This design was run with a modified .lib file in place of the original IHP SG13G2 PDK's. Gate delays, capacitances and power were changed (see the excerpt below), so these are not the results of the original IHP SG13G2. The PDK's .lef, .gds and wire RC files are unchanged.

$ cat src/rtl/car_lane_ctrl_pkg.sv
// +----------------------------------------------------------------------+
// | car_lane_ctrl_pkg : shared lane geometry, lane codes and FSM states   |
// | Revision 1.0                                                         |
// +----------------------------------------------------------------------+
`default_nettype none

package car_lane_ctrl_pkg;

    localparam int unsigned c_XW = 10;

    localparam logic [c_XW-1:0] c_LANE_L_X = 10'd197;
    localparam logic [c_XW-1:0] c_LANE_C_X = 10'd279;
    localparam logic [c_XW-1:0] c_LANE_R_X = 10'd361;
    localparam logic [c_XW-1:0] c_CAR_Y    = 10'd357;
    localparam logic [c_XW-1:0] c_STEP_PX  = 10'd4;

    localparam logic [1:0] c_LANE_L = 2'd0;
    localparam logic [1:0] c_LANE_C = 2'd1;
    localparam logic [1:0] c_LANE_R = 2'd2;

    typedef enum logic [1:0] {
        ST_IDLE    = 2'd0,
        ST_SLIDE_L = 2'd1,
        ST_SLIDE_R = 2'd2
    } lane_state_t;

endpackage

`default_nettype wire

$ cat src/rtl/car_lane_ctrl_button_debounce.sv
// +----------------------------------------------------------------------+
// | car_lane_ctrl_button_debounce : 2-FF sync, stability counter and     |
// | one-shot pulse on the debounced rising edge                          |
// | Revision 1.0                                                         |
// +----------------------------------------------------------------------+
`default_nettype none

module car_lane_ctrl_button_debounce #(
    parameter int unsigned DB_CYCLES = 250000
) (
    input  logic clk,
    input  logic rst_n,
    input  logic i_btn,
    output logic o_pulse
);

    localparam int unsigned    c_CW      = $clog2(DB_CYCLES + 1);
    localparam logic [c_CW-1:0] c_CNT_MAX = c_CW'(DB_CYCLES - 1);

    logic [1:0]      r_sync;
    logic            r_db;
    logic            r_pulse;
    logic [c_CW-1:0] r_cnt;
    logic            w_s;

    assign w_s     = r_sync[1];
    assign o_pulse = r_pulse;

    // Counter only runs while the synchronised level disagrees with the
    // accepted level; any return to agreement reloads it.
    always_ff @(posedge clk or negedge rst_n) begin
        if (!rst_n) begin
            r_sync  <= 2'b00;
            r_db    <= 1'b0;
            r_pulse <= 1'b0;
            r_cnt   <= '0;
        end else begin
            r_sync  <= {r_sync[0], i_btn};
            r_pulse <= 1'b0;
            if (w_s == r_db) begin
                r_cnt <= '0;
            end else if (r_cnt == c_CNT_MAX) begin
                r_db    <= w_s;
                r_pulse <= w_s;
                r_cnt   <= '0;
            end else begin
                r_cnt <= r_cnt + 1'b1;
            end
        end
    end

endmodule

`default_nettype wire

$ cat src/rtl/car_lane_ctrl.sv
// +----------------------------------------------------------------------+
// | car_lane_ctrl : debounced lane requests drive a 3-lane slide FSM     |
// | that updates the car sprite x origin only on frame_tick              |
// | Revision 1.0                                                         |
// +----------------------------------------------------------------------+
`default_nettype none

module car_lane_ctrl
    import car_lane_ctrl_pkg::*;
#(
    parameter logic [9:0]  LANE_L_X  = c_LANE_L_X,
    parameter logic [9:0]  LANE_C_X  = c_LANE_C_X,
    parameter logic [9:0]  LANE_R_X  = c_LANE_R_X,
    parameter logic [9:0]  CAR_Y     = c_CAR_Y,
    parameter logic [9:0]  STEP_PX   = c_STEP_PX,
    parameter int unsigned DB_CYCLES = 250000
) (
    input  logic       vga_clk,
    input  logic       reset,
    input  logic       left,
    input  logic       right,
    input  logic       frame_tick,
    output logic [9:0] offset_car_x,
    output logic [9:0] offset_car_y,
    output logic [1:0] lane,
    output logic       moving
);

    lane_state_t r_state, w_state_nxt;
    logic [1:0]  r_lane, w_lane_nxt;
    logic [1:0]  r_target, w_target_nxt;
    logic [9:0]  r_x, w_x_nxt;
    logic        r_pend_v, w_pend_v_nxt;
    logic        r_pend_r, w_pend_r_nxt;

    logic        w_pulse_l, w_pulse_r;
    logic        w_req_l, w_req_r, w_any_req;
    logic        w_want_l, w_want_r;
    logic [9:0]  w_target_x, w_dist;

    function automatic logic [9:0] f_lane_x(input logic [1:0] i_l);
        case (i_l)
            c_LANE_L: f_lane_x = LANE_L_X;
            c_LANE_R: f_lane_x = LANE_R_X;
            default:  f_lane_x = LANE_C_X;
        endcase
    endfunction

    car_lane_ctrl_button_debounce #(.DB_CYCLES(DB_CYCLES)) u_db_left (
        .clk     (vga_clk),
        .rst_n   (reset),
        .i_btn   (left),
        .o_pulse (w_pulse_l)
    );

    car_lane_ctrl_button_debounce #(.DB_CYCLES(DB_CYCLES)) u_db_right (
        .clk     (vga_clk),
        .rst_n   (reset),
        .i_btn   (right),
        .o_pulse (w_pulse_r)
    );

    // Simultaneous requests cancel each other.
    assign w_req_l   = w_pulse_l & ~w_pulse_r;
    assign w_req_r   = w_pulse_r & ~w_pulse_l;
    assign w_any_req = w_req_l | w_req_r;

    // A fresh request wins over the stored one.
    assign w_want_l = w_any_req ? w_req_l : (r_pend_v & ~r_pend_r);
    assign w_want_r = w_any_req ? w_req_r : (r_pend_v &  r_pend_r);

    assign w_target_x = f_lane_x(r_target);
    assign w_dist     = (w_target_x >= r_x) ? (w_target_x - r_x) : (r_x - w_target_x);

    always_comb begin
        w_state_nxt  = r_state;
        w_lane_nxt   = r_lane;
        w_target_nxt = r_target;
        w_x_nxt      = r_x;
        w_pend_v_nxt = r_pend_v;
        w_pend_r_nxt = r_pend_r;
        case (r_state)
            ST_IDLE: begin
                w_pend_v_nxt = 1'b0;
                if (w_want_l && (r_lane != c_LANE_L)) begin
                    w_state_nxt  = ST_SLIDE_L;
                    w_target_nxt = r_lane - 2'd1;
                end else if (w_want_r && (r_lane != c_LANE_R)) begin
                    w_state_nxt  = ST_SLIDE_R;
                    w_target_nxt = r_lane + 2'd1;
                end
            end
            ST_SLIDE_L, ST_SLIDE_R: begin
                if (w_any_req) begin
                    w_pend_v_nxt = 1'b1;
                    w_pend_r_nxt = w_req_r;
                end
                if (frame_tick) begin
                    if (w_dist <= STEP_PX) begin
                        w_x_nxt     = w_target_x;
                        w_lane_nxt  = r_target;
                        w_state_nxt = ST_IDLE;
                    end else if (r_state == ST_SLIDE_R) begin
                        w_x_nxt = r_x + STEP_PX;
                    end else begin
                        w_x_nxt = r_x - STEP_PX;
                    end
                end
            end
            default: w_state_nxt = ST_IDLE;
        endcase
    end

    always_ff @(posedge vga_clk or negedge reset) begin
        if (!reset) begin
            r_state  <= ST_IDLE;
            r_lane   <= c_LANE_C;
            r_target <= c_LANE_C;
            r_x      <= LANE_C_X;
            r_pend_v <= 1'b0;
            r_pend_r <= 1'b0;
        end else begin
            r_state  <= w_state_nxt;
            r_lane   <= w_lane_nxt;
            r_target <= w_target_nxt;
            r_x      <= w_x_nxt;
            r_pend_v <= w_pend_v_nxt;
            r_pend_r <= w_pend_r_nxt;
        end
    end

    assign offset_car_x = r_x;
    assign offset_car_y = CAR_Y;
    assign lane         = r_lane;
    assign moving       = (r_state != ST_IDLE);

endmodule

`default_nettype wire

$ cat config.mk
export PLATFORM = ihp-sg13g2
export DESIGN_NAME = car_lane_ctrl
export DESIGN_NICKNAME = d
export VERILOG_FILES = /design/src/rtl/car_lane_ctrl_pkg.sv /design/src/rtl/car_lane_ctrl_button_debounce.sv /design/src/rtl/car_lane_ctrl.sv
export SDC_FILE = /design/constraint.sdc
export NUM_CORES = 1
export LEC_CHECK = 0
export CAP_MARGIN = 15
export CORE_MARGIN = 20
export CORE_UTILIZATION = 55
export CTS_BUF_LIST = sg13g2_buf_4
export DETAILED_ROUTE_END_ITERATION = 12
export DONT_BUFFER_PORTS = 1
export LIB_FILES = /design/modified/sg13g2_stdcell_typ_1p20V_25C.lib
export PLACE_DENSITY = 0.72
export SYNTH_ARGS = -nofsm -noshare
export SYNTH_HDL_FRONTEND = slang
export SYNTH_HIERARCHICAL = 1
export SYNTH_SLANG_ARGS = --single-unit
$ cat constraint.sdc
create_clock -name vga_clk -period 3.3 [get_ports vga_clk]
set_input_delay 0.165 -clock vga_clk [delete_from_list [all_inputs] [get_ports vga_clk]]
set_output_delay 0.165 -clock vga_clk [all_outputs]
set_load 0.05 [all_outputs]
$ cat ihp-sg13g2_excerpts/config.mk
# Excerpt of ihp-sg13g2/config.mk
# The design's config.mk overrides what is set with ?=.
export DONT_USE_CELLS += \
sg13g2_lgcp_1 \
sg13g2_sighold \
sg13g2_slgcp_1 \
sg13g2_dfrbp_2
export MIN_ROUTING_LAYER    ?= Metal2
export MAX_ROUTING_LAYER    ?= Metal5
$ cat ihp-sg13g2_excerpts/tech.lef
# Excerpt of ihp-sg13g2/lef/sg13g2_tech.lef
LAYER Metal2
  TYPE ROUTING ;
  DIRECTION VERTICAL ;
  PITCH 0.48 ;
  WIDTH 0.20 ;
END Metal2
LAYER Metal3
  TYPE ROUTING ;
  DIRECTION HORIZONTAL ;
  PITCH 0.42 ;
  WIDTH 0.20 ;
END Metal3
LAYER Metal4
  TYPE ROUTING ;
  DIRECTION VERTICAL ;
  PITCH 0.48 ;
  WIDTH 0.20 ;
END Metal4
LAYER Metal5
  TYPE ROUTING ;
  DIRECTION HORIZONTAL ;
  PITCH 0.42 ;
  WIDTH 0.20 ;
END Metal5
# Excerpt of ihp-sg13g2/lef/sg13g2_stdcell.lef
SITE CoreSite
  CLASS CORE ;
  SIZE 0.48 BY 3.78 ;
END CoreSite
$ cat ihp-sg13g2_excerpts/setRC.tcl
# Excerpt of ihp-sg13g2/setRC.tcl
# kohm/um and pF/um, for estimates until the routed wires are extracted.
set_layer_rc -layer Metal2 -resistance 2.53519E-03 -capacitance 1.69121E-04
set_layer_rc -layer Metal3 -resistance 1.54329E-03 -capacitance 1.82832E-04
set_layer_rc -layer Metal4 -resistance 6.31424E-04 -capacitance 1.66454E-04
set_layer_rc -layer Metal5 -resistance 6.84051E-04 -capacitance 8.57431E-05
set_wire_rc -signal -resistance 2.07259E-03 -capacitance 1.73072E-04
set_wire_rc -clock -resistance 2.48603E-03 -capacitance 1.44812E-04
$ cat ihp-sg13g2_excerpts/modified/cells.lib
/* modified .lib: these are not the original PDK's values */
/* Excerpt of the modified library that the flow read. Cells: for some kinds of gate, the type with
   the most instances after synthesis (run 1). It also covers part of the worst setup path after
   layout (run 1). Some of that path's arcs have their delay table, with only the index points near
   the path's slews and loads. Where several tables fit an arc's edges, the slowest sets its delay;
   tables that set no delay on this path are left out. The other tables are samples, cut to their
   first index points. Other cells, attributes and tables are omitted. */
/* /design/modified/sg13g2_stdcell_typ_1p20V_25C.lib (modified) */
library (sg13g2_stdcell_typ_1p20V_25C) {
  delay_model : table_lookup;
  capacitive_load_unit (1,pf);
  leakage_power_unit : "1pW";
  time_unit : "1ns";
  voltage_unit : "1V";
  input_threshold_pct_fall : 50;
  input_threshold_pct_rise : 50;
  nom_voltage : 1.2;
  output_threshold_pct_fall : 50;
  output_threshold_pct_rise : 50;
  slew_lower_threshold_pct_fall : 20;
  slew_lower_threshold_pct_rise : 20;
  slew_upper_threshold_pct_fall : 80;
  slew_upper_threshold_pct_rise : 80;
  power_lut_template (POWER_7x7ds1) {
    variable_1 : input_transition_time;
    variable_2 : total_output_net_capacitance;
  }
  lu_table_template (TIMING_DELAY_7x7ds1) {
    variable_1 : input_net_transition;
    variable_2 : total_output_net_capacitance;
  }
  power_lut_template (passive_POWER_7x1ds1) {
    variable_1 : input_transition_time;
  }
  cell (sg13g2_a21oi_1) {
    area : 9.072;
    cell_leakage_power : 105.319;
    pin (Y) {
      direction : "output";
      function : "!((A1*A2)+B1)";
    }
    pin (A1) {
      direction : "input";
      capacitance : 0.00280295;
    }
    pin (A2) {
      direction : "input";
      capacitance : 0.00283603;
    }
    pin (B1) {
      direction : "input";
      capacitance : 0.00267681;
    }
  }
  cell (sg13g2_a221oi_1) {
    area : 14.5152;
    pin (Y) {
      direction : "output";
      function : "!((A1*A2)+(B1*B2)+C1)";
      timing () {
        related_pin : "B1";
        timing_sense : negative_unate;
        timing_type : combinational;
        when : "(A1 * !A2 * B2 * !C1)";
        cell_rise (TIMING_DELAY_7x7ds1) {
          index_1 ("0.0186, 0.0966");
          index_2 ("0.001, 0.0234, 0.039");
          values ( \
            "0.0792115, 0.245873, 0.360043", \
            "0.101347, 0.270539, 0.385205" \
          );
        }
      }
    }
    pin (A1) {
      direction : "input";
      capacitance : 0.00275889;
    }
    pin (A2) {
      direction : "input";
      capacitance : 0.0027923;
    }
    pin (B1) {
      direction : "input";
      capacitance : 0.00271981;
    }
    pin (B2) {
      direction : "input";
      capacitance : 0.00280915;
    }
    pin (C1) {
      direction : "input";
      capacitance : 0.00265599;
    }
  }
  cell (sg13g2_and2_1) {
    area : 9.072;
    cell_leakage_power : 123.849;
    pin (X) {
      direction : "output";
      function : "(A*B)";
      timing () {
        related_pin : "A";
        timing_sense : positive_unate;
        timing_type : combinational;
        cell_rise (TIMING_DELAY_7x7ds1) {
          index_1 ("0.0186, 0.0966, 0.174");
          index_2 ("0.001, 0.0234, 0.039");
          values ( \
            "0.0364636, 0.0742951, 0.0983318", \
            "0.054168, 0.0925348, 0.11653", \
            "0.065786, 0.104607, 0.128726" \
          );
        }
      }
    }
    pin (A) {
      direction : "input";
      capacitance : 0.00272054;
    }
    pin (B) {
      direction : "input";
      capacitance : 0.00271365;
    }
  }
  cell (sg13g2_buf_1) {
    area : 7.2576;
    cell_leakage_power : 103.698;
    pin (X) {
      direction : "output";
      function : "A";
      timing () {
        related_pin : "A";
        timing_sense : positive_unate;
        timing_type : combinational;
        cell_rise (TIMING_DELAY_7x7ds1) {
          index_1 ("0.0966, 0.174, 0.3294, 0.6408");
          index_2 ("0.0234, 0.039");
          values ( \
            "0.152213, 0.196733", \
            "0.174195, 0.21863", \
            "0.206758, 0.25111", \
            "0.253988, 0.297959" \
          );
        }
      }
    }
    pin (A) {
      direction : "input";
      capacitance : 0.00203705;
    }
  }
  cell (sg13g2_dfrbpq_1) {
    area : 48.9888;
    cell_leakage_power : 612.619;
    pin (Q) {
      direction : "output";
      function : "IQ";
      timing () {
        related_pin : "CLK";
        timing_sense : non_unate;
        timing_type : rising_edge;
        cell_rise (TIMING_DELAY_7x7ds1) {
          index_1 ("0.0186, 0.0966");
          index_2 ("0.001, 0.0234, 0.039, 0.0648");
          values ( \
            "0.12036, 0.170598, 0.203951, 0.259291", \
            "0.14929, 0.199971, 0.233413, 0.288477" \
          );
        }
      }
    }
    pin (CLK) {
      direction : "input";
      capacitance : 0.0026035;
      internal_power () {
        rise_power (passive_POWER_7x1ds1) {
          index_1 ("0.0186, 0.0966");
          values ( \
            "0.0114887, 0.0110869" \
          );
        }
      }
    }
    pin (D) {
      direction : "input";
      capacitance : 0.00133444;
    }
    pin (RESET_B) {
      direction : "input";
      capacitance : 0.00478146;
    }
    ff (IQ,IQN) {
      clear : "RESET_B'";
      clocked_on : "CLK";
      next_state : "D";
    }
  }
  cell (sg13g2_inv_1) {
    area : 5.4432;
    cell_leakage_power : 55.4428;
    pin (Y) {
      direction : "output";
      function : "!(A)";
      timing () {
        related_pin : "A";
        timing_sense : negative_unate;
        timing_type : combinational;
        cell_rise (TIMING_DELAY_7x7ds1) {
          index_1 ("0.0186, 0.0966, 0.174");
          index_2 ("0.001, 0.0234");
          values ( \
            "0.0133671, 0.055183", \
            "0.0258917, 0.0827964", \
            "0.0321485, 0.10467" \
          );
        }
      }
    }
    pin (A) {
      direction : "input";
      capacitance : 0.00338359;
    }
  }
  cell (sg13g2_mux2_1) {
    area : 18.144;
    cell_leakage_power : 273.436;
    pin (X) {
      direction : "output";
      function : "(!S*A0)+(S*A1)";
      timing () {
        related_pin : "S";
        timing_sense : negative_unate;
        timing_type : combinational;
        when : "(A0 * !A1)";
        cell_fall (TIMING_DELAY_7x7ds1) {
          index_1 ("0.174, 0.3294");
          index_2 ("0.001, 0.0234");
          values ( \
            "0.158478, 0.212505", \
            "0.183501, 0.237606" \
          );
        }
      }
    }
    pin (A0) {
      direction : "input";
      capacitance : 0.00308641;
    }
    pin (A1) {
      direction : "input";
      capacitance : 0.00320192;
    }
    pin (S) {
      direction : "input";
      capacitance : 0.00560584;
    }
  }
  cell (sg13g2_nand2_1) {
    area : 7.2576;
    cell_leakage_power : 109.682;
    pin (Y) {
      direction : "output";
      function : "!(A*B)";
      timing () {
        related_pin : "A";
        timing_sense : negative_unate;
        timing_type : combinational;
        cell_fall (TIMING_DELAY_7x7ds1) {
          index_1 ("0.0186, 0.0966");
          index_2 ("0.001, 0.0234");
          values ( \
            "0.0289433, 0.119176", \
            "0.050814, 0.158975" \
          );
        }
      }
    }
    pin (A) {
      direction : "input";
      capacitance : 0.00282821;
    }
    pin (B) {
      direction : "input";
      capacitance : 0.00291856;
    }
  }
  cell (sg13g2_nor2_1) {
    area : 7.2576;
    cell_leakage_power : 59.7049;
    pin (Y) {
      direction : "output";
      function : "!(A+B)";
      timing () {
        related_pin : "A";
        timing_sense : negative_unate;
        timing_type : combinational;
        cell_rise (TIMING_DELAY_7x7ds1) {
          index_1 ("0.0186, 0.0966, 0.174");
          index_2 ("0.001, 0.0234");
          values ( \
            "0.0411089, 0.169459", \
            "0.0642984, 0.199959", \
            "0.0768986, 0.226572" \
          );
        }
      }
      internal_power () {
        related_pin : "B";
        rise_power (POWER_7x7ds1) {
          index_1 ("0.0186, 0.0966");
          index_2 ("0.001, 0.0234");
          values ( \
            "0.00180351, 0.00214083", \
            "0.00173615, 0.00193633" \
          );
        }
      }
    }
    pin (A) {
      direction : "input";
      capacitance : 0.00392248;
    }
    pin (B) {
      direction : "input";
      capacitance : 0.00376559;
    }
  }
  cell (sg13g2_o21ai_1) {
    area : 9.072;
    cell_leakage_power : 148.169;
    pin (Y) {
      direction : "output";
      function : "!((A1+A2)*B1)";
      timing () {
        related_pin : "A1";
        timing_sense : negative_unate;
        timing_type : combinational;
        cell_rise (TIMING_DELAY_7x7ds1) {
          index_1 ("0.0186, 0.0966, 0.174");
          index_2 ("0.001, 0.0234, 0.039");
          values ( \
            "0.0394365, 0.13194, 0.195281", \
            "0.0562555, 0.151059, 0.214566", \
            "0.0671916, 0.167421, 0.231161" \
          );
        }
      }
    }
    pin (A1) {
      direction : "input";
      capacitance : 0.0030344;
    }
    pin (A2) {
      direction : "input";
      capacitance : 0.00300654;
    }
    pin (B1) {
      direction : "input";
      capacitance : 0.00288867;
    }
  }
  cell (sg13g2_or4_1) {
    area : 14.5152;
    cell_leakage_power : 136.52;
    pin (X) {
      direction : "output";
      function : "(A+B+C+D)";
      timing () {
        related_pin : "A";
        timing_sense : positive_unate;
        timing_type : combinational;
        cell_rise (TIMING_DELAY_7x7ds1) {
          index_1 ("0.0186, 0.0966");
          index_2 ("0.001, 0.0234");
          values ( \
            "0.0682255, 0.138563", \
            "0.111736, 0.181919" \
          );
        }
      }
    }
    pin (A) {
      direction : "input";
      capacitance : 0.00251021;
    }
    pin (B) {
      direction : "input";
      capacitance : 0.00242224;
    }
    pin (C) {
      direction : "input";
      capacitance : 0.00239046;
    }
    pin (D) {
      direction : "input";
      capacitance : 0.00231082;
    }
  }
  cell (sg13g2_tiehi) {
    area : 7.2576;
    cell_leakage_power : 80.1312;
    pin (L_HI) {
      direction : "output";
      function : "1";
    }
  }
  cell (sg13g2_xnor2_1) {
    area : 14.5152;
    cell_leakage_power : 241.511;
    pin (Y) {
      direction : "output";
      function : "!(A^B)";
      timing () {
        related_pin : "B";
        timing_sense : non_unate;
        timing_type : combinational;
        cell_fall (TIMING_DELAY_7x7ds1) {
          index_1 ("0.0966, 0.174");
          index_2 ("0.001, 0.0234, 0.039");
          values ( \
            "0.0695565, 0.178774, 0.245606", \
            "0.0858226, 0.210822, 0.280756" \
          );
        }
      }
      internal_power () {
        related_pin : "B";
        rise_power (POWER_7x7ds1) {
          index_1 ("0.0186, 0.0966");
          index_2 ("0.001, 0.0234");
          values ( \
            "0.00596599, 0.0059412", \
            "0.0057131, 0.00583134" \
          );
        }
      }
    }
    pin (A) {
      direction : "input";
      capacitance : 0.00702724;
    }
    pin (B) {
      direction : "input";
      capacitance : 0.00636039;
    }
  }
}
The following results are with the modified .lib, not the original.
Word level (Yosys, flattened, before mapping)
Index checks and enable logic that the tools add are counted.
{"block": "totals", "output_inout_bits": 23, "elab_cells": 86, "register_bits": 62}
{"block": "classes", "addsub": 8, "magnitude_cmp": 2, "n_reduce_logical": 17, "mux": 23, "eq_ne": 12, "bitwise": 10}
{"op": "18-bit 2-to-1 mux", "n": 4}
{"op": "18-bit by 1-bit adder with 18-bit output (second input constant)", "n": 2}
{"op": "18-bit equality test (second input constant)", "n": 2}
{"op": "10-bit 2-to-1 mux", "n": 3}
{"op": "10-bit subtractor", "n": 2}
{"op": "9-bit one-hot mux with 2 select lines", "n": 1}
{"op": "2-bit 2-to-1 mux", "n": 6}
{"op": "2-bit AND reduction", "n": 6}
{"op": "10-bit by 3-bit adder with 10-bit output (second input constant)", "n": 1}
{"op": "10-bit >= comparator", "n": 1}
{"op": "10-bit by 3-bit <= comparator with 1-bit output (second input constant)", "n": 1}
{"op": "10-bit by 3-bit subtractor with 10-bit output (second input constant)", "n": 1}
{"op": "2-bit != test (second input constant)", "n": 4}
{"op": "2-bit nonzero test", "n": 4}
{"op": "1-bit 2-to-1 mux", "n": 7}
{"op": "3-bit AND reduction", "n": 2}
{"op": "1-bit inverter", "n": 5}
{"op": "1-bit AND", "n": 4}
{"op": "2-bit equality test (second input constant)", "n": 2}
{"op": "2-bit zero test", "n": 2}
{"op": "2-bit one-hot mux with 2 select lines", "n": 1}
{"op": "3-bit != test (second input constant)", "n": 1}
{"op": "2-bit by 1-bit adder with 2-bit output (second input constant)", "n": 1}
{"op": "1-bit equality test", "n": 2}
{"op": "6 further kinds", "n": 7}

Logic depth before layout (Yosys ltp)
Gate-level depths: netlist (run 1).
{"block": "depth", "word_depth": 8, "depth_mapped": 14, "ltp_nobuf": 10}

By module
The synthesis (run 1) kept the hierarchy.
{"mod": "car_lane_ctrl", "area_each_um2": 4112.8, "instances": 1, "seq_area_each_um2": 881.8, "cells_each": 352}
{"mod": "car_lane_ctrl_button_debounce", "area_each_um2": 1921.4, "instances": 2, "seq_area_each_um2": 1077.8, "cells_each": 107}

Worst setup path after synthesis (run 1)
Ideal clock, no wire load.
{"block": "synth_timing", "kind": "register -> register", "start": "register r_x[7], in the netlist offset_car_x[7]", "end": "register r_x[6], in the netlist offset_car_x[6]", "t_required_ps": 3210, "arrival_ps": 1774, "stages_incl_launch_ff": 13, "setup_ps": 90, "slack_ps": 1436, "path_buffers": 2, "cell_sequence": "dfrbpq_1 -> buf_1 -> and2_1 -> a22oi_1 -> a221oi_1 -> nand2b_1 -> buf_4 -> a21oi_1 -> xnor2_1 -> nor4_1 -> nand3_1 -> nor4_2 -> or4_1"}
{"block": "synth_between", "elab_chain_len": 4, "elab_cells_between_ends": 6}
{"item": "start, declared", "line": "car_lane_ctrl.sv:32", "rtl": "logic [9:0] r_x, w_x_nxt;"}
{"item": "start signal, assigned", "line": "car_lane_ctrl.sv:126", "rtl": "r_x <= w_x_nxt;"}
{"item": "10-bit subtractor or 10-bit >= comparator (tied branches)", "line": "car_lane_ctrl.sv:73", "rtl": "assign w_dist = (w_target_x >= r_x) ? (w_target_x - r_x) : (r_x - w_target_x);"}
{"item": "10-bit 2-to-1 mux (*)", "line": "car_lane_ctrl.sv:73"}
{"item": "10-bit by 3-bit <= comparator with 1-bit output (*)", "line": "car_lane_ctrl.sv:99", "rtl": "if (w_dist <= STEP_PX) begin"}
{"item": "10-bit 2-to-1 mux (*)", "line": "car_lane_ctrl.sv:99"}
Every way passes the cells marked *; elsewhere a longest branch is shown, timed or not.
A chain may end at the register's enable or synchronous reset.

Final worst setup path (run 1)
{"block": "layout_timing", "start": "register r_target[1]", "end": "register r_lane[1], in the netlist lane[1]"}
{"block": "layout_between", "elab_chain_len": 6, "elab_cells_between_ends": 9}
{"item": "start, declared", "line": "car_lane_ctrl.sv:31", "rtl": "logic [1:0] r_target, w_target_nxt;"}
{"item": "start signal, assigned", "line": "car_lane_ctrl.sv:118", "rtl": "r_target <= c_LANE_C;"}
{"item": "start signal, assigned", "line": "car_lane_ctrl.sv:125", "rtl": "r_target <= w_target_nxt;"}
{"item": "2-bit equality test or 2-bit zero test (tied branches)", "line": "car_lane_ctrl.sv:42", "rtl": "case (i_l)"}
{"item": "9-bit one-hot mux with 2 select lines", "line": "car_lane_ctrl.sv:42"}
{"item": "10-bit subtractor or 10-bit >= comparator (tied branches)", "line": "car_lane_ctrl.sv:73"}
{"item": "10-bit 2-to-1 mux", "line": "car_lane_ctrl.sv:73"}
{"item": "10-bit by 3-bit <= comparator with 1-bit output", "line": "car_lane_ctrl.sv:99"}
{"item": "3-bit AND reduction (no source line)"}
{"item": "end signal, assigned", "line": "car_lane_ctrl.sv:117", "rtl": "r_lane <= c_LANE_C;"}
{"item": "end signal, assigned", "line": "car_lane_ctrl.sv:124", "rtl": "r_lane <= w_lane_nxt;"}
{"item": "end, declared", "line": "car_lane_ctrl.sv:30", "rtl": "logic [1:0] r_lane, w_lane_nxt;"}
Several ways; a longest one is shown, not always the timed one.

The excerpt's cells in the synthesized netlist (run 1)
{"cell_type": "nor2_1", "n": 72, "total_area_um2": 522.5}
{"cell_type": "dfrbpq_1", "n": 62, "total_area_um2": 3037.3}
{"cell_type": "nand2_1", "n": 49, "total_area_um2": 355.6}
{"cell_type": "a21oi_1", "n": 37, "total_area_um2": 335.7}
{"cell_type": "o21ai_1", "n": 35, "total_area_um2": 317.5}
{"cell_type": "buf_1", "n": 35, "total_area_um2": 254.0}
{"cell_type": "xnor2_1", "n": 34, "total_area_um2": 493.5}
{"cell_type": "inv_1", "n": 26, "total_area_um2": 141.5}
{"cell_type": "a221oi_1", "n": 12, "total_area_um2": 174.2}
{"cell_type": "and2_1", "n": 12, "total_area_um2": 108.9}
{"cell_type": "or4_1", "n": 9, "total_area_um2": 130.6}
{"cell_type": "mux2_1", "n": 5, "total_area_um2": 90.7}
{"cell_type": "tiehi", "n": 1, "total_area_um2": 7.3}
{"cell_type": "other types (22)", "n": 177, "total_area_um2": 1986.4}
{"cell_type": "total", "n": 566, "total_area_um2": 7955.7}

Cell delays on the worst setup path of the routed design (run 1)
Loads are pin plus wire capacitance. Wire resistance can move a delay away from a plain table lookup.
{"block": "layout_path_start", "kind": "register -> register", "launch_clock_arrival_ns": 0.2726}
{"cell_type": "dfrbpq_1", "arc": "CLK -> Q", "edge_in_out": "rise -> rise", "wire_delay_in_ns": 0.0000, "input_transition_ns": 0.0410, "output_load_pF": 0.0358, "cell_delay_ns": 0.2052, "t_out_ns": 0.4778}
{"cell_type": "buf_1", "arc": "A -> X", "edge_in_out": "rise -> rise", "wire_delay_in_ns": 0.0006, "input_transition_ns": 0.1156, "output_load_pF": 0.0369, "cell_delay_ns": 0.1960, "t_out_ns": 0.6744}
{"cell_type": "xnor2_1", "arc": "B -> Y", "edge_in_out": "rise -> fall", "wire_delay_in_ns": 0.0005, "input_transition_ns": 0.1592, "output_load_pF": 0.0072, "cell_delay_ns": 0.1163, "t_out_ns": 0.7912}
{"cell_type": "a21o_1", "arc": "A2 -> X", "edge_in_out": "fall -> fall", "wire_delay_in_ns": 0.0000, "input_transition_ns": 0.0722, "output_load_pF": 0.0204, "cell_delay_ns": 0.1477, "t_out_ns": 0.9389}
{"cell_type": "a221oi_1", "arc": "B1 -> Y", "edge_in_out": "fall -> rise", "wire_delay_in_ns": 0.0003, "input_transition_ns": 0.0658, "output_load_pF": 0.0230, "cell_delay_ns": 0.2580, "t_out_ns": 1.1971}
{"cell_type": "buf_1", "arc": "A -> X", "edge_in_out": "rise -> rise", "wire_delay_in_ns": 0.0001, "input_transition_ns": 0.2847, "output_load_pF": 0.0290, "cell_delay_ns": 0.2132, "t_out_ns": 1.4104}
{"cell_type": "nand2b_1", "arc": "A_N -> Y", "edge_in_out": "rise -> rise", "wire_delay_in_ns": 0.0002, "input_transition_ns": 0.1280, "output_load_pF": 0.0435, "cell_delay_ns": 0.2075, "t_out_ns": 1.6181}
{"cell_type": "mux2_1", "arc": "S -> X", "edge_in_out": "rise -> fall", "wire_delay_in_ns": 0.0008, "input_transition_ns": 0.1806, "output_load_pF": 0.0161, "cell_delay_ns": 0.1959, "t_out_ns": 1.8148}
{"cell_type": "a21oi_1", "arc": "A2 -> Y", "edge_in_out": "fall -> rise", "wire_delay_in_ns": 0.0002, "input_transition_ns": 0.0604, "output_load_pF": 0.0086, "cell_delay_ns": 0.0957, "t_out_ns": 1.9107}
{"cell_type": "nand2_1", "arc": "A -> Y", "edge_in_out": "rise -> fall", "wire_delay_in_ns": 0.0001, "input_transition_ns": 0.0904, "output_load_pF": 0.0035, "cell_delay_ns": 0.0610, "t_out_ns": 1.9719}
{"cell_type": "a221oi_1", "arc": "A1 -> Y", "edge_in_out": "fall -> rise", "wire_delay_in_ns": 0.0000, "input_transition_ns": 0.0428, "output_load_pF": 0.0390, "cell_delay_ns": 0.3766, "t_out_ns": 2.3485}
{"cell_type": "nand3_1", "arc": "B -> Y", "edge_in_out": "rise -> fall", "wire_delay_in_ns": 0.0012, "input_transition_ns": 0.4435, "output_load_pF": 0.0196, "cell_delay_ns": 0.2929, "t_out_ns": 2.6426}
{"cell_type": "mux2_1", "arc": "S -> X", "edge_in_out": "fall -> rise", "wire_delay_in_ns": 0.0003, "input_transition_ns": 0.2305, "output_load_pF": 0.0033, "cell_delay_ns": 0.1537, "t_out_ns": 2.7965}
{"block": "layout_path_end", "arrival_ns": 2.7965, "t_required_ns": 3.4828, "slack_ns": 0.6863}

The following results are with the modified .lib, not the original.
==> results.md, run 1 <==
- Largest cells by area after synthesis: dfrbpq_1 38%, nor2_1 6.6%, xnor2_1 6.2%
- Crit path arrival time: between 2 and 3 ns
- Commonest cells after routing, fill and taps aside: 72 x nor2_1, 62 x dfrbpq_1, 49 x nand2_1, 40 x buf_1, 37 x a21oi_1
- Non-Filler Instances: about 600
- Critical R2R Launch: r_target[1]
- Metal3 Use GR: 0.115
- Sequential fraction of the synthesis area: 0.382
- Die extent in x: 160 µm
- Share of layout cells above drive strength 1: 0.0386
- Setup Skew: 0.00754 ns
- Status: finished with violations
- Clock buffer depth: 2
- Initial Util: 0.566
- Total negative slack: 0 ns
- HP Class: in2reg
- Residual DRC: 0
- Worst-Margin Slew: around 0.44 ns
- Post-synth cell types: 35
- First-pass GRT wire length: 24100 µm
- Worst r2r path cells: 12
- Crit path to: lane[1]
- Reg2reg end: lane[1]
- Setup Fix Bufs, Post-CTS: 0
- Total track usage: 0.0791
- Final #Nets: 601
- Synthesized instance count: 566
- Reg-to-reg slack, setup: ~0.69 ns
- CTS tree: built
- Crit path launch type: register
- Final setup violation count: 0
- Period utilization: 0.792
- Mapped cell area: about 8000 µm²
- Initial antenna violation count: 0
- H-Tree Depth: 4
- CTS root buffer: buf_4
- Min cycle time layout: 2.61 ns
- Yosys top cell area share: 0.382
- Worst skew pair latency: 0.28 ns
- Largest net degree at the start of global routing: 18
- WL per Instance: 25.9 µm
- Vias/cell: 6.99
- DIE AREA: 25700 µm²
- Flip-flop and latch count after synthesis: 62
- CTS Sinks: 62
- Grt peak-use layer: Metal2
- Vias: 4167
- Diodes inserted: 0
- PortBufs: 0
- Resized Gates After CTS: 0
- Vias in the first global route: 3889
- Io pins: 28
- Initial DRC count: 356
- Worst path cell trace: buf_1, xnor2_1, a21o_1, a221oi_1, buf_1, nand2b_1, mux2_1, a21oi_1, nand2_1, a221oi_1, nand3_1, mux2_1
- RSZ-0062 raised after global routing: false
- Design Power: 1.41 mW
- GR Overflow Total: 0
- Largest stage delay on the critical path: 0.38 ns
- Power Density: 170 nW/µm²
- Static leakage: 515 nW
- Fillers: 744
- Core area: 14100 µm²
- Slew HR: 0.823
- Clk pin slew, worst setup/hold paths: 0.04 ns
- Commonest non-fill, non-tap cell in the layout: nor2_1
- DPL Wire Length: 10900 µm
- Final hold violation count: 0
- Peak Freq: about 380 MHz
- Max-slew violations: 0
- Core Rows: 31
- Crit path from: r_target[1]
- Critical Path RT: 3.48 ns
- Warnings, synthesis: 5
- Critical Path End Type: register
- Synthesized area per cell: 14.1 µm²
- Max-cap violations: 0
- Failing checks: max-fanout violations
- Max-fanout violation count: 1
- Cell Count Post-Placement: between 500 and 600
- Metal4 capacity usage during global routing: 0.00353
- Worst-path fanout max: 8
- CP max-delay cell: a221oi_1
- Antenna viol nets, final: 0
- Routing usage on Metal2: 0.210
- Die Height: 160 µm
- Well Taps: 0
- Max rail drop VDD: 0.00318 V
- Crit Path Category: reg2reg
- Routed WL: 15400 µm
- Placer Congestion: 0.568
- Synth area leader: dfrbpq_1
- Initial DRT Pass Iterations: 4
- Area Overhead vs Synth: 4.61%
- Num CTS Buffers: 17
cell type report:
type	instances	area [µm²]	area share
clock buffer	17	247	0.0296
timing repair buffer	50	454	0.0545
multi-input combinational	429	4360	0.524
inverter	26	142	0.0170
clock inverter	2	10.9	0.00131
sequential	62	3040	0.365
tie	10	72.6	0.00872
state kept, by name, summed over array words and instances, names as in the netlist:
register	flops
u_db_left/r_db	1
lane	2
offset_car_x	10
r_target	2
r_pend_r	1
u_db_left/o_pulse	1
u_db_left/r_cnt	18
u_db_right/r_db	1
u_db_right/r_cnt	18
u_db_left/r_sync	2
r_state	2
u_db_right/o_pulse	1
r_pend_v	1
u_db_right/r_sync	2
worst min-delay path by stage:
stage                         startpoint              endpoint  slack, ns  cells past startpoint
floorplan            u_db_left/r_sync[0]   u_db_left/r_sync[1]       0.14                      0
global placement    u_db_right/r_sync[0]  u_db_right/r_sync[1]       0.14                      0
detailed placement   u_db_left/r_sync[0]   u_db_left/r_sync[1]       0.14                      0
CTS                           frame_tick            r_state[1]       0.01                      2
global route                  frame_tick       offset_car_x[3]       0.08                      3
finish                        frame_tick       offset_car_x[3]       0.09                      3
synth_stat cells, drive strengths merged:
cell / instances
nand3b: 8
inv: 26
nor3: 20
and3: 4
nor2: 73
nand4: 13
a21o: 11
a221oi: 12
nand3: 22
nand2b: 9
tiehi: 1
a21oi: 39
tielo: 1
buf: 47
o21ai: 35
a22oi: 11
dfrbpq: 62
and4: 10
nand2: 49
and2: 12
or4: 9
or2: 6
or3: 8
mux2: 5
nor4: 16
xnor2: 34
nor2b: 11
xor2: 12
what timing repair did:
action	4_1_cts	5_1_grt
setup endpoints to repair	0	0
endpoints found under the hold margin	17	2
hold buffers	9	1
worst max-delay path: cells and delay by family, from the launching register on:
family / cells / cell delay (ns)
flops: 1 / 0.21
simple gates: 3 / 0.56
xor+xnor: 1 / 0.12
buf+inv: 2 / 0.41
mux: 2 / 0.35
compound gates: 4 / 0.89
through the flow:
step / area, µm² / worst slack (ns) / hold slack, ns / util
after global routing: 8320 / 0.540 / 0.0840 / 0.592
after detailed placement: 7850 / 0.779 / 0.142 / 0.558
after floorplan: 8010 / 1.44 / 0.140 / -
final: 8320 / 0.686 / 0.0940 / 0.592
after global placement: 7850 / 0.873 / 0.142 / 0.558
after CTS: 8260 / 0.764 / 0.0129 / 0.587
kinds of logic (layout without fill, tap and decap cells):
logic type,after synthesis,after routing,synth area share
AOI/OAI and AO/OA,108,108,0.140
xor gates and xnor gates,46,46,0.0839
buffers and inverters,73,95,0.0684
DFF,62,62,0.382
muxes,5,5,0.0114
other,2,10,0.00182
and+or+nand+nor,270,270,0.312
routing by layer:
metal	wire, µm	up-vias
Metal1	-	2051
Metal2	7780	1915
Metal3	6520	199
Metal4	1100	2
Metal5	16	-
power by group:
| group | internal, mW | switching [mW] | total [mW] |
|---|---|---|---|
| registers | 1.05 | 0.00596 | 1.06 |
| clock network | 0.149 | 0.165 | 0.315 |
| logic | 0.00926 | 0.0306 | 0.0399 |
No activity file was read; power rests on OpenSTA's default activity.
==> run 2, diff against run 1 <==
Settings changed: ABC_AREA set to 1, PLACE_DENSITY 0.72 to 0.76.
Clock period 3.3 ns to 2.3 ns, I/O delays scaled along.
The following results are with the modified .lib, not the original.
==> run 2 against run 1 <==
  * The flow still finishes with violations (max-fanout violations)
  * Maximum frequency up 42%
  * Non-clock buffer count down 26
  * Core utilization up 1.3 points
  * Synthesized cell count down 11%
  * Register-to-register slack worse by 0.23 ns
  * Via count down 24%
  * Clock skew down 0.0027 ns
  * Critical path depth up 6
  * Combinational power up 24%
  * Routed wire length down 32%
  * Largest cell class is now registers
==> results.md, run 2 <==
- Final setup violation count: 0 (unchanged)
- CTS root buffer: buf_4
- Antenna viol nets, final: 0 (unchanged)
- Total negative slack: 0 ns (unchanged)
- Commonest cells after routing, fill and taps aside: 95 x inv_1, 88 x o21ai_1, 65 x nand2_1, 62 x dfrbpq_1, 47 x nor2_1
- Worst-path fanout max: 8 (unchanged)
- Setup Fix Bufs, Post-CTS: 0 (unchanged)
- Initial DRT Pass Iterations: 4 (unchanged)
- Io pins: 28 (unchanged)
- WL per Instance: 19.7 µm (-24%)
- H-Tree Depth: 4 (unchanged)
- Max-cap violations: 0 (unchanged)
- Net Switching: 274 µW (+36%)
- Static leakage: 416 nW (-19%)
- Crit path launch type: register
- Core Rows: 28 (-9.7%)
- CTS tree: built
- Vias: 3150 (-24%)
- Switching Share: 0.136 (-0.00670)
- Core area: 11700 µm² (-17%)
- Diodes inserted: 0 (unchanged)
- Mapped cell area: 6790 µm² (-15%)
- DIE AREA: 22800 µm² (-11%)
- Hold_buf cts: 4 (-5)
- Resized Gates After CTS: 0 (unchanged)
- Placer Congestion: 0.499 (-12%)
- Failing checks: max-fanout violations
- Util after Layout: 0.605 (+0.0131)
- Flip-flop and latch count after synthesis: 62 (unchanged)
- Worst-Margin Slew: 0.281 ns (-0.163 ns)
- PortBufs: 0 (unchanged)
- Synth area leader: dfrbpq_1
- Well Taps: 0 (unchanged)
- Synth top cells by count: 93 x inv_1, 88 x o21ai_1, 65 x nand2_1, 62 x dfrbpq_1, 47 x nor2_1
- Die extent in x: 151 µm (-5.7%)
- Fin area: 7100 µm² (-15%)
- Largest net degree at the start of global routing: 63 (+45)
- Sequential fraction of the synthesis area: 0.447 (+0.0653)
- Largest cells by area after synthesis: dfrbpq_1 45%, o21ai_1 12%, inv_1 7.5%
- Slew HR: 0.888 (+0.0649)
- Initial antenna violation count: 0 (unchanged)
- Crit path arrival time: 2.03 ns (-0.77 ns)
- Cell internal pwr: 1.74 mW (+44%)
- Status: finished with violations
- Critical Path End Type: register
- Vias in the first global route: 3050 (-22%)
- Initial DRC count: 138 (-61%)
- Post-synth cell types: 31 (-11%)
- Area Overhead vs Synth: 4.51% (about the same)
- Final hold violation count: 0 (unchanged)
- Most common cell in the synthesized netlist: inv_1
- Initial Util: 0.579 (+0.0130)
- CTS Sinks: 62 (unchanged)
- Sequential share of power: 0.755 (+0.006)
- First-pass GRT wire length: 17100 µm (-29%)
- Commonest non-fill, non-tap cell in the layout: inv_1
- Clk pin slew, worst setup/hold paths: 0.04 ns (about the same)
- HP Class: reg2reg
- Combinational share of power: 0.025 (-0.003)
- Synthesized instance count: 504 (-11%)
- Period utilization: 0.800 (+0.00839)
- Synthesized area per cell: 13.5 µm² (-4.1%)
- Max rail drop VDD: 0.00567 V (+78%)
- Setup Skew: 0.00486 ns (-0.00268 ns)
- Warnings, synthesis: 5 (unchanged)
- Critical Path RT: 2.49 ns (-0.99 ns)
- Max-slew violations: 0 (unchanged)
- Vias/cell: 5.88 (-16%)
- Die Height: 151 µm (-5.7%)
- Fillers: 635 (-15%)
- Final #Nets: 541 (-10%)
- Clock buffer depth: 2 (unchanged)
- Num CTS Buffers: 17 (unchanged)
- Share of layout cells above drive strength 1: 0.0858 (+0.0472)
- GR Overflow Total: 0 (unchanged)
- Post-synth top flop: dfrbpq_1
- Routed WL: 10500 µm (-32%)
- Residual DRC: 0 (unchanged)
- Part of the power in the clock network: 0.220 (-0.003)
- Power Density: 283 nW/µm² (+67%)
- Crit Path Category: reg2reg
- Max-fanout violation count: 1 (unchanged)
- Min cycle time layout: 1.84 ns (-0.773 ns)
- Total track usage: 0.0650 (-0.0141)
- Yosys top cell area share: 0.447 (+0.0653)
- RSZ-0062 raised after global routing: false
- WHS: 0.146 ns (+0.0517 ns)
- Area post-placement: 6700 µm² (-15%)
- DPL Wire Length: 7800 µm (-28%)
- Worst skew pair latency: 0.27 ns (about the same)
- Peak Freq: 543 MHz (+42%)
[run 2: cell count changes in the layout (fill, tap and decap cells not counted), moves of 20 or more]
cell	before	now
inv_1	28	95
o21ai_1	35	88
nor2_1	72	47
xnor2_1	34	10
buf_1	40	20
[run 2: cell type report]
| type | instances | area [µm²] | area share |
|---|---|---|---|
| Tie cell | 10 | 72.6 | 0.0102 |
| Sequential cell | 62 | 3040 | 0.428 |
| Multi-Input combinational cell | 325 | 2990 | 0.422 |
| Timing Repair Buffer | 24 | 210 | 0.0296 |
| Inverter | 96 | 528 | 0.0744 |
| Clock buffer | 17 | 247 | 0.0348 |
| Clock inverter | 2 | 10.9 | 0.00153 |
[run 2: routing by layer]
metal   vias to the layer above  share of wire  track usage  wire length (µm)
Metal3                       72           0.43        0.106              4510
Metal5                        -              0            0                 0
Metal1                     1695              -            -                 -
Metal2                     1383           0.53        0.160              5640
Metal4                        0          0.037            0               388
[run 2: cell families after synthesis]
logic type / after synthesis / share of synthesized area
AND/OR/NAND/NOR: 201 / 0.264
other: 2 / 0.00214
AO/OA/AOI/OAI: 112 / 0.151
buffers and inverters: 115 / 0.110
flip-flops: 62 / 0.447
XOR/XNOR: 12 / 0.0256
[run 2: power groups by stage]
stage               Sequential (mW)  Clock (mW)  Combinational, mW
floorplan                      1.54           0             0.0285
global placement               1.54           0             0.0290
detailed placement             1.54           0             0.0293
CTS                            1.52       0.462             0.0453
global route                   1.52       0.497             0.0547
finish                         1.52       0.443             0.0494
[run 2: worst max-delay path, cell delays in order, from the launching register on]
cell and delay, ns:
dfrbpq_1 0.17, buf_1 0.15, inv_2 0.07, nor2_1 0.13, nor2_1 0.10, nand2_2 0.07
inv_2 0.03, and2_1 0.04, o21ai_1 0.12, buf_1 0.20, nand2_1 0.10, inv_1 0.03
o21ai_1 0.04, nand2_1 0.04, and3_1 0.06, and2_1 0.05, nand3_1 0.24, nand2_1 0.09
o21ai_1 0.03
[run 2: path summary, 6_finish.rpt]
check / from / to / slack [ns] / cells after the start
setup / recovery: r_target[0] / offset_car_x[1] / 0.46 / 18
hold / removal: u_db_left/r_sync[0] / u_db_left/r_sync[1] / 0.15 / 0
setup reg to reg: r_target[0] / offset_car_x[1] / 0.46 / 18
hold reg to reg: u_db_left/r_sync[0] / u_db_left/r_sync[1] / 0.15 / 0
max in group asynchronous: reset / offset_car_x[4] / 1.40 / 4
min in group asynchronous: reset / u_db_right/r_cnt[10] / 0.56 / 3
[run 2: stage by stage]
step / instances / setup slack, ns / power [mW]
final: 536 / 0.459 / 2.01
after global routing: 536 / 0.293 / 2.07
after CTS: 525 / 0.493 / 2.03
after detailed placement: 502 / 0.507 / 1.57
after global placement: 502 / 0.605 / 1.56
after floorplan: 512 / 0.945 / 1.56
==> run 3, diff against run 2 <==
Settings changed: ABC_AREA 1 to 0, PLACE_DENSITY 0.76 to 0.75.
Clock period 2.3 ns to 1.47 ns, I/O delays scaled along.
The following results are with the modified .lib, not the original.
==> run 3 against run 2 <==
  * The flow finishes with violations (max-fanout violations, negative setup slack)
  * Register-to-register slack lost 0.89 ns
  * First-iteration DRC count grew 120%
  * Hold slack lost 0.13 ns
  * Flip-flop and latch count is the same
  * Non-clock buffer count grew 151
  * Global-route usage grew 2.2 points
  * Largest power group unchanged
==> results.md, run 3 (synthesis results as in run 1) <==
- Vias/cell: 6.30 (+7.2%)
- CTS Sinks: 62 (unchanged)
- Cell Count Post-Placement: 672 (+34%)
- Initial DRT Pass Iterations: 4 (unchanged)
- Crit Path Category: reg2reg
- Total track usage: 0.0871 (+0.0221)
- Max-slew violations: 0 (unchanged)
- Vias: 4624 (+47%)
- Crit-path most repeated cell: a221oi_1
- H-Tree Depth: 4 (unchanged)
- Combinational share of power: 0.025 (about the same)
- Non-Filler Instances: 734 (+37%)
- WL per Instance: 23.2 µm (+18%)
- Slew HR: 0.867 (-0.0210)
- Final setup violation count: 11 (+11)
- Initial antenna violation count: 0 (unchanged)
- Final hold violation count: 0 (unchanged)
- Status: finished with violations
- Clk pin slew, worst setup/hold paths: 0.04 ns (about the same)
- Switching Share: 0.156 (+0.0201)
- CP max-delay cell: a221oi_1
- Critical Path End Type: register
- Final #Nets: 726 (+34%)
- First-pass GRT wire length: 26700 µm (+56%)
- Setup Skew: 0.00679 ns (+0.00194 ns)
- Crit path arrival time: 2.08 ns (+0.05 ns)
- Clock buffer depth: 2 (unchanged)
- Fillers: 717 (+13%)
- Max-cap violations: 0 (unchanged)
- Num CTS Buffers: 17 (unchanged)
- HP Class: in2reg
- Well Taps: 0 (unchanged)
- Total negative slack: -4.34 ns (-4.34 ns)
- Core area: 14100 µm² (+20%)
- Placer Congestion: 0.596 (+19%)
- Power Density: 344 nW/µm² (+21%)
- Die Height: 160 µm (+6.0%)
- Worst path cell trace: nor2b_2, a221oi_1, a221oi_1, buf_4, buf_1, o21ai_1, and3_1, buf_2, a221oi_1, o21ai_1, a221oi_1, buf_2, nand3_1, buf_4, mux2_1
- GR Overflow Total: 0 (unchanged)
- Io pins: 28 (unchanged)
- Routed WL: 17000 µm (+62%)
- CTS tree: built
- Worst-path fanout max: 6 (-2)
- Largest stage delay on the critical path: 0.19 ns (-0.05 ns)
- Cell internal pwr: 2.73 mW (+57%)
- Largest net degree at the start of global routing: 63 (unchanged)
- Residual DRC: 0 (unchanged)
- Area Overhead vs Synth: 18.3%
- Critical R2R Launch: r_target[0]
- Min-delay src: frame_tick
- Period utilization: 1.29 (+0.494)
- Share of layout cells above drive strength 1: 0.0777 (-0.00816)
- Failing checks: max-fanout violations, negative setup slack
- Sequential share of power: 0.733 (-0.022)
- Critical Path RT: 1.65 ns (-0.84 ns)
- DIE AREA: 25700 µm² (+12%)
- Crit path launch type: register
- Static leakage: 423 nW (+1.8%)
- Min cycle time layout: 1.90 ns (+0.0614 ns)
- Peak Freq: 526 MHz (-3.2%)
- RSZ-0062 raised after global routing: true
- Die extent in x: 160 µm (+6.0%)
- Commonest non-fill, non-tap cell in the layout: buf_1
- Crit path from: r_target[0]
- Max-fanout violation count: 1 (unchanged)
- PortBufs: 0 (unchanged)
- Core Rows: 31 (+11%)
- Antenna viol nets, final: 0 (unchanged)
- Initial Util: 0.566 (-0.0130)
- Max rail drop VDD: 0.00489 V (-14%)
- DP Worst Slack: -0.462 ns (-0.969 ns)
- Vias in the first global route: 4403 (+44%)
- Initial DRC count: 305 (+120%)
- DPL Wire Length: 12800 µm (+64%)
- Final setup margin: -0.432 ns (-0.891 ns)
- Part of the power in the clock network: 0.242 (+0.022)
- Worst-Margin Slew: 0.333 ns (+0.0526 ns)
- Worst skew pair latency: 0.27 ns (about the same)
- Net Switching: 507 µW (+85%)
- Diodes inserted: 0 (unchanged)
- CTS root buffer: buf_4
- Commonest cells after routing, fill and taps aside: 151 x buf_1, 71 x nor2_1, 56 x dfrbpq_1, 49 x nand2_1, 41 x inv_1
[run 3: layer usage]
metal / part of all wire / wire [µm] / vias up / GRT usage
Metal1: - / - / 2325 / -
Metal2: 0.51 / 8770 / 2089 / 0.234
Metal3: 0.42 / 7100 / 207 / 0.124
Metal4: 0.067 / 1140 / 3 / 0.00512
Metal5: 0.0018 / 30 / - / 0
[run 3: cell type report]
class / instances / area [µm²] / area share
Clock inverter: 15 / 81.6 / 0.00867
Sequential cell: 62 / 3050 / 0.324
Tie cell: 10 / 72.6 / 0.00771
Inverter: 26 / 142 / 0.0150
Clock buffer: 17 / 247 / 0.0262
Timing Repair Buffer: 175 / 1410 / 0.150
Multi-Input combinational cell: 429 / 4410 / 0.469
[run 3: timing repair]
item,CTS,global route
gates resized for setup,7,14
setup buffers,7,8
pin swaps,15,14
endpoints found under the hold margin,66,0
endpoints found under the setup margin,11,13
gates cloned,0,0
hold buffers,4,0
[run 3: worst paths after layout]
kind	to	slack, ns	depth (start not counted)
max in group asynchronous	u_db_left/r_cnt[3]	0.35	5
min reg2reg	u_db_right/r_sync[1]	0.15	0
min in group asynchronous	lane[1]	0.39	2
min	offset_car_x[8]	0.01	3
max reg2reg	lane[1]	-0.43	15
max	lane[1]	-0.43	15
[run 3: worst max-delay path: cells and delay by family (launching register included)]
kind / cells / cell delay [ns]
AND/OR/NAND/NOR: 3 / 0.27
multiplexers: 1 / 0.11
AO/OA/AOI/OAI: 6 / 0.69
buffers and inverters: 5 / 0.59
flip-flops: 1 / 0.16
[run 3: power groups by stage]
| stage | combinational (mW) | sequential (mW) | clock, mW |
|---|---|---|---|
| after global placement | 0.0478 | 2.40 | 0 |
| after CTS | 0.0738 | 2.38 | 0.807 |
| after detailed placement | 0.0484 | 2.40 | 0 |
| after floorplan | 0.0484 | 2.40 | 0 |
| after global routing | 0.0893 | 2.37 | 0.875 |
| final | 0.0819 | 2.37 | 0.784 |
[run 3: through the flow]
step	utilization	total power, mW	instance area, µm²	hold slack, ns
global placement	0.620	2.45	8720	0.0985
floorplan	-	2.45	8060	0.0983
detailed placement	0.620	2.45	8720	0.0986
finish	0.670	3.24	9410	0.0139
CTS	0.654	3.26	9200	0.00463
global route	0.670	3.34	9410	0.00177
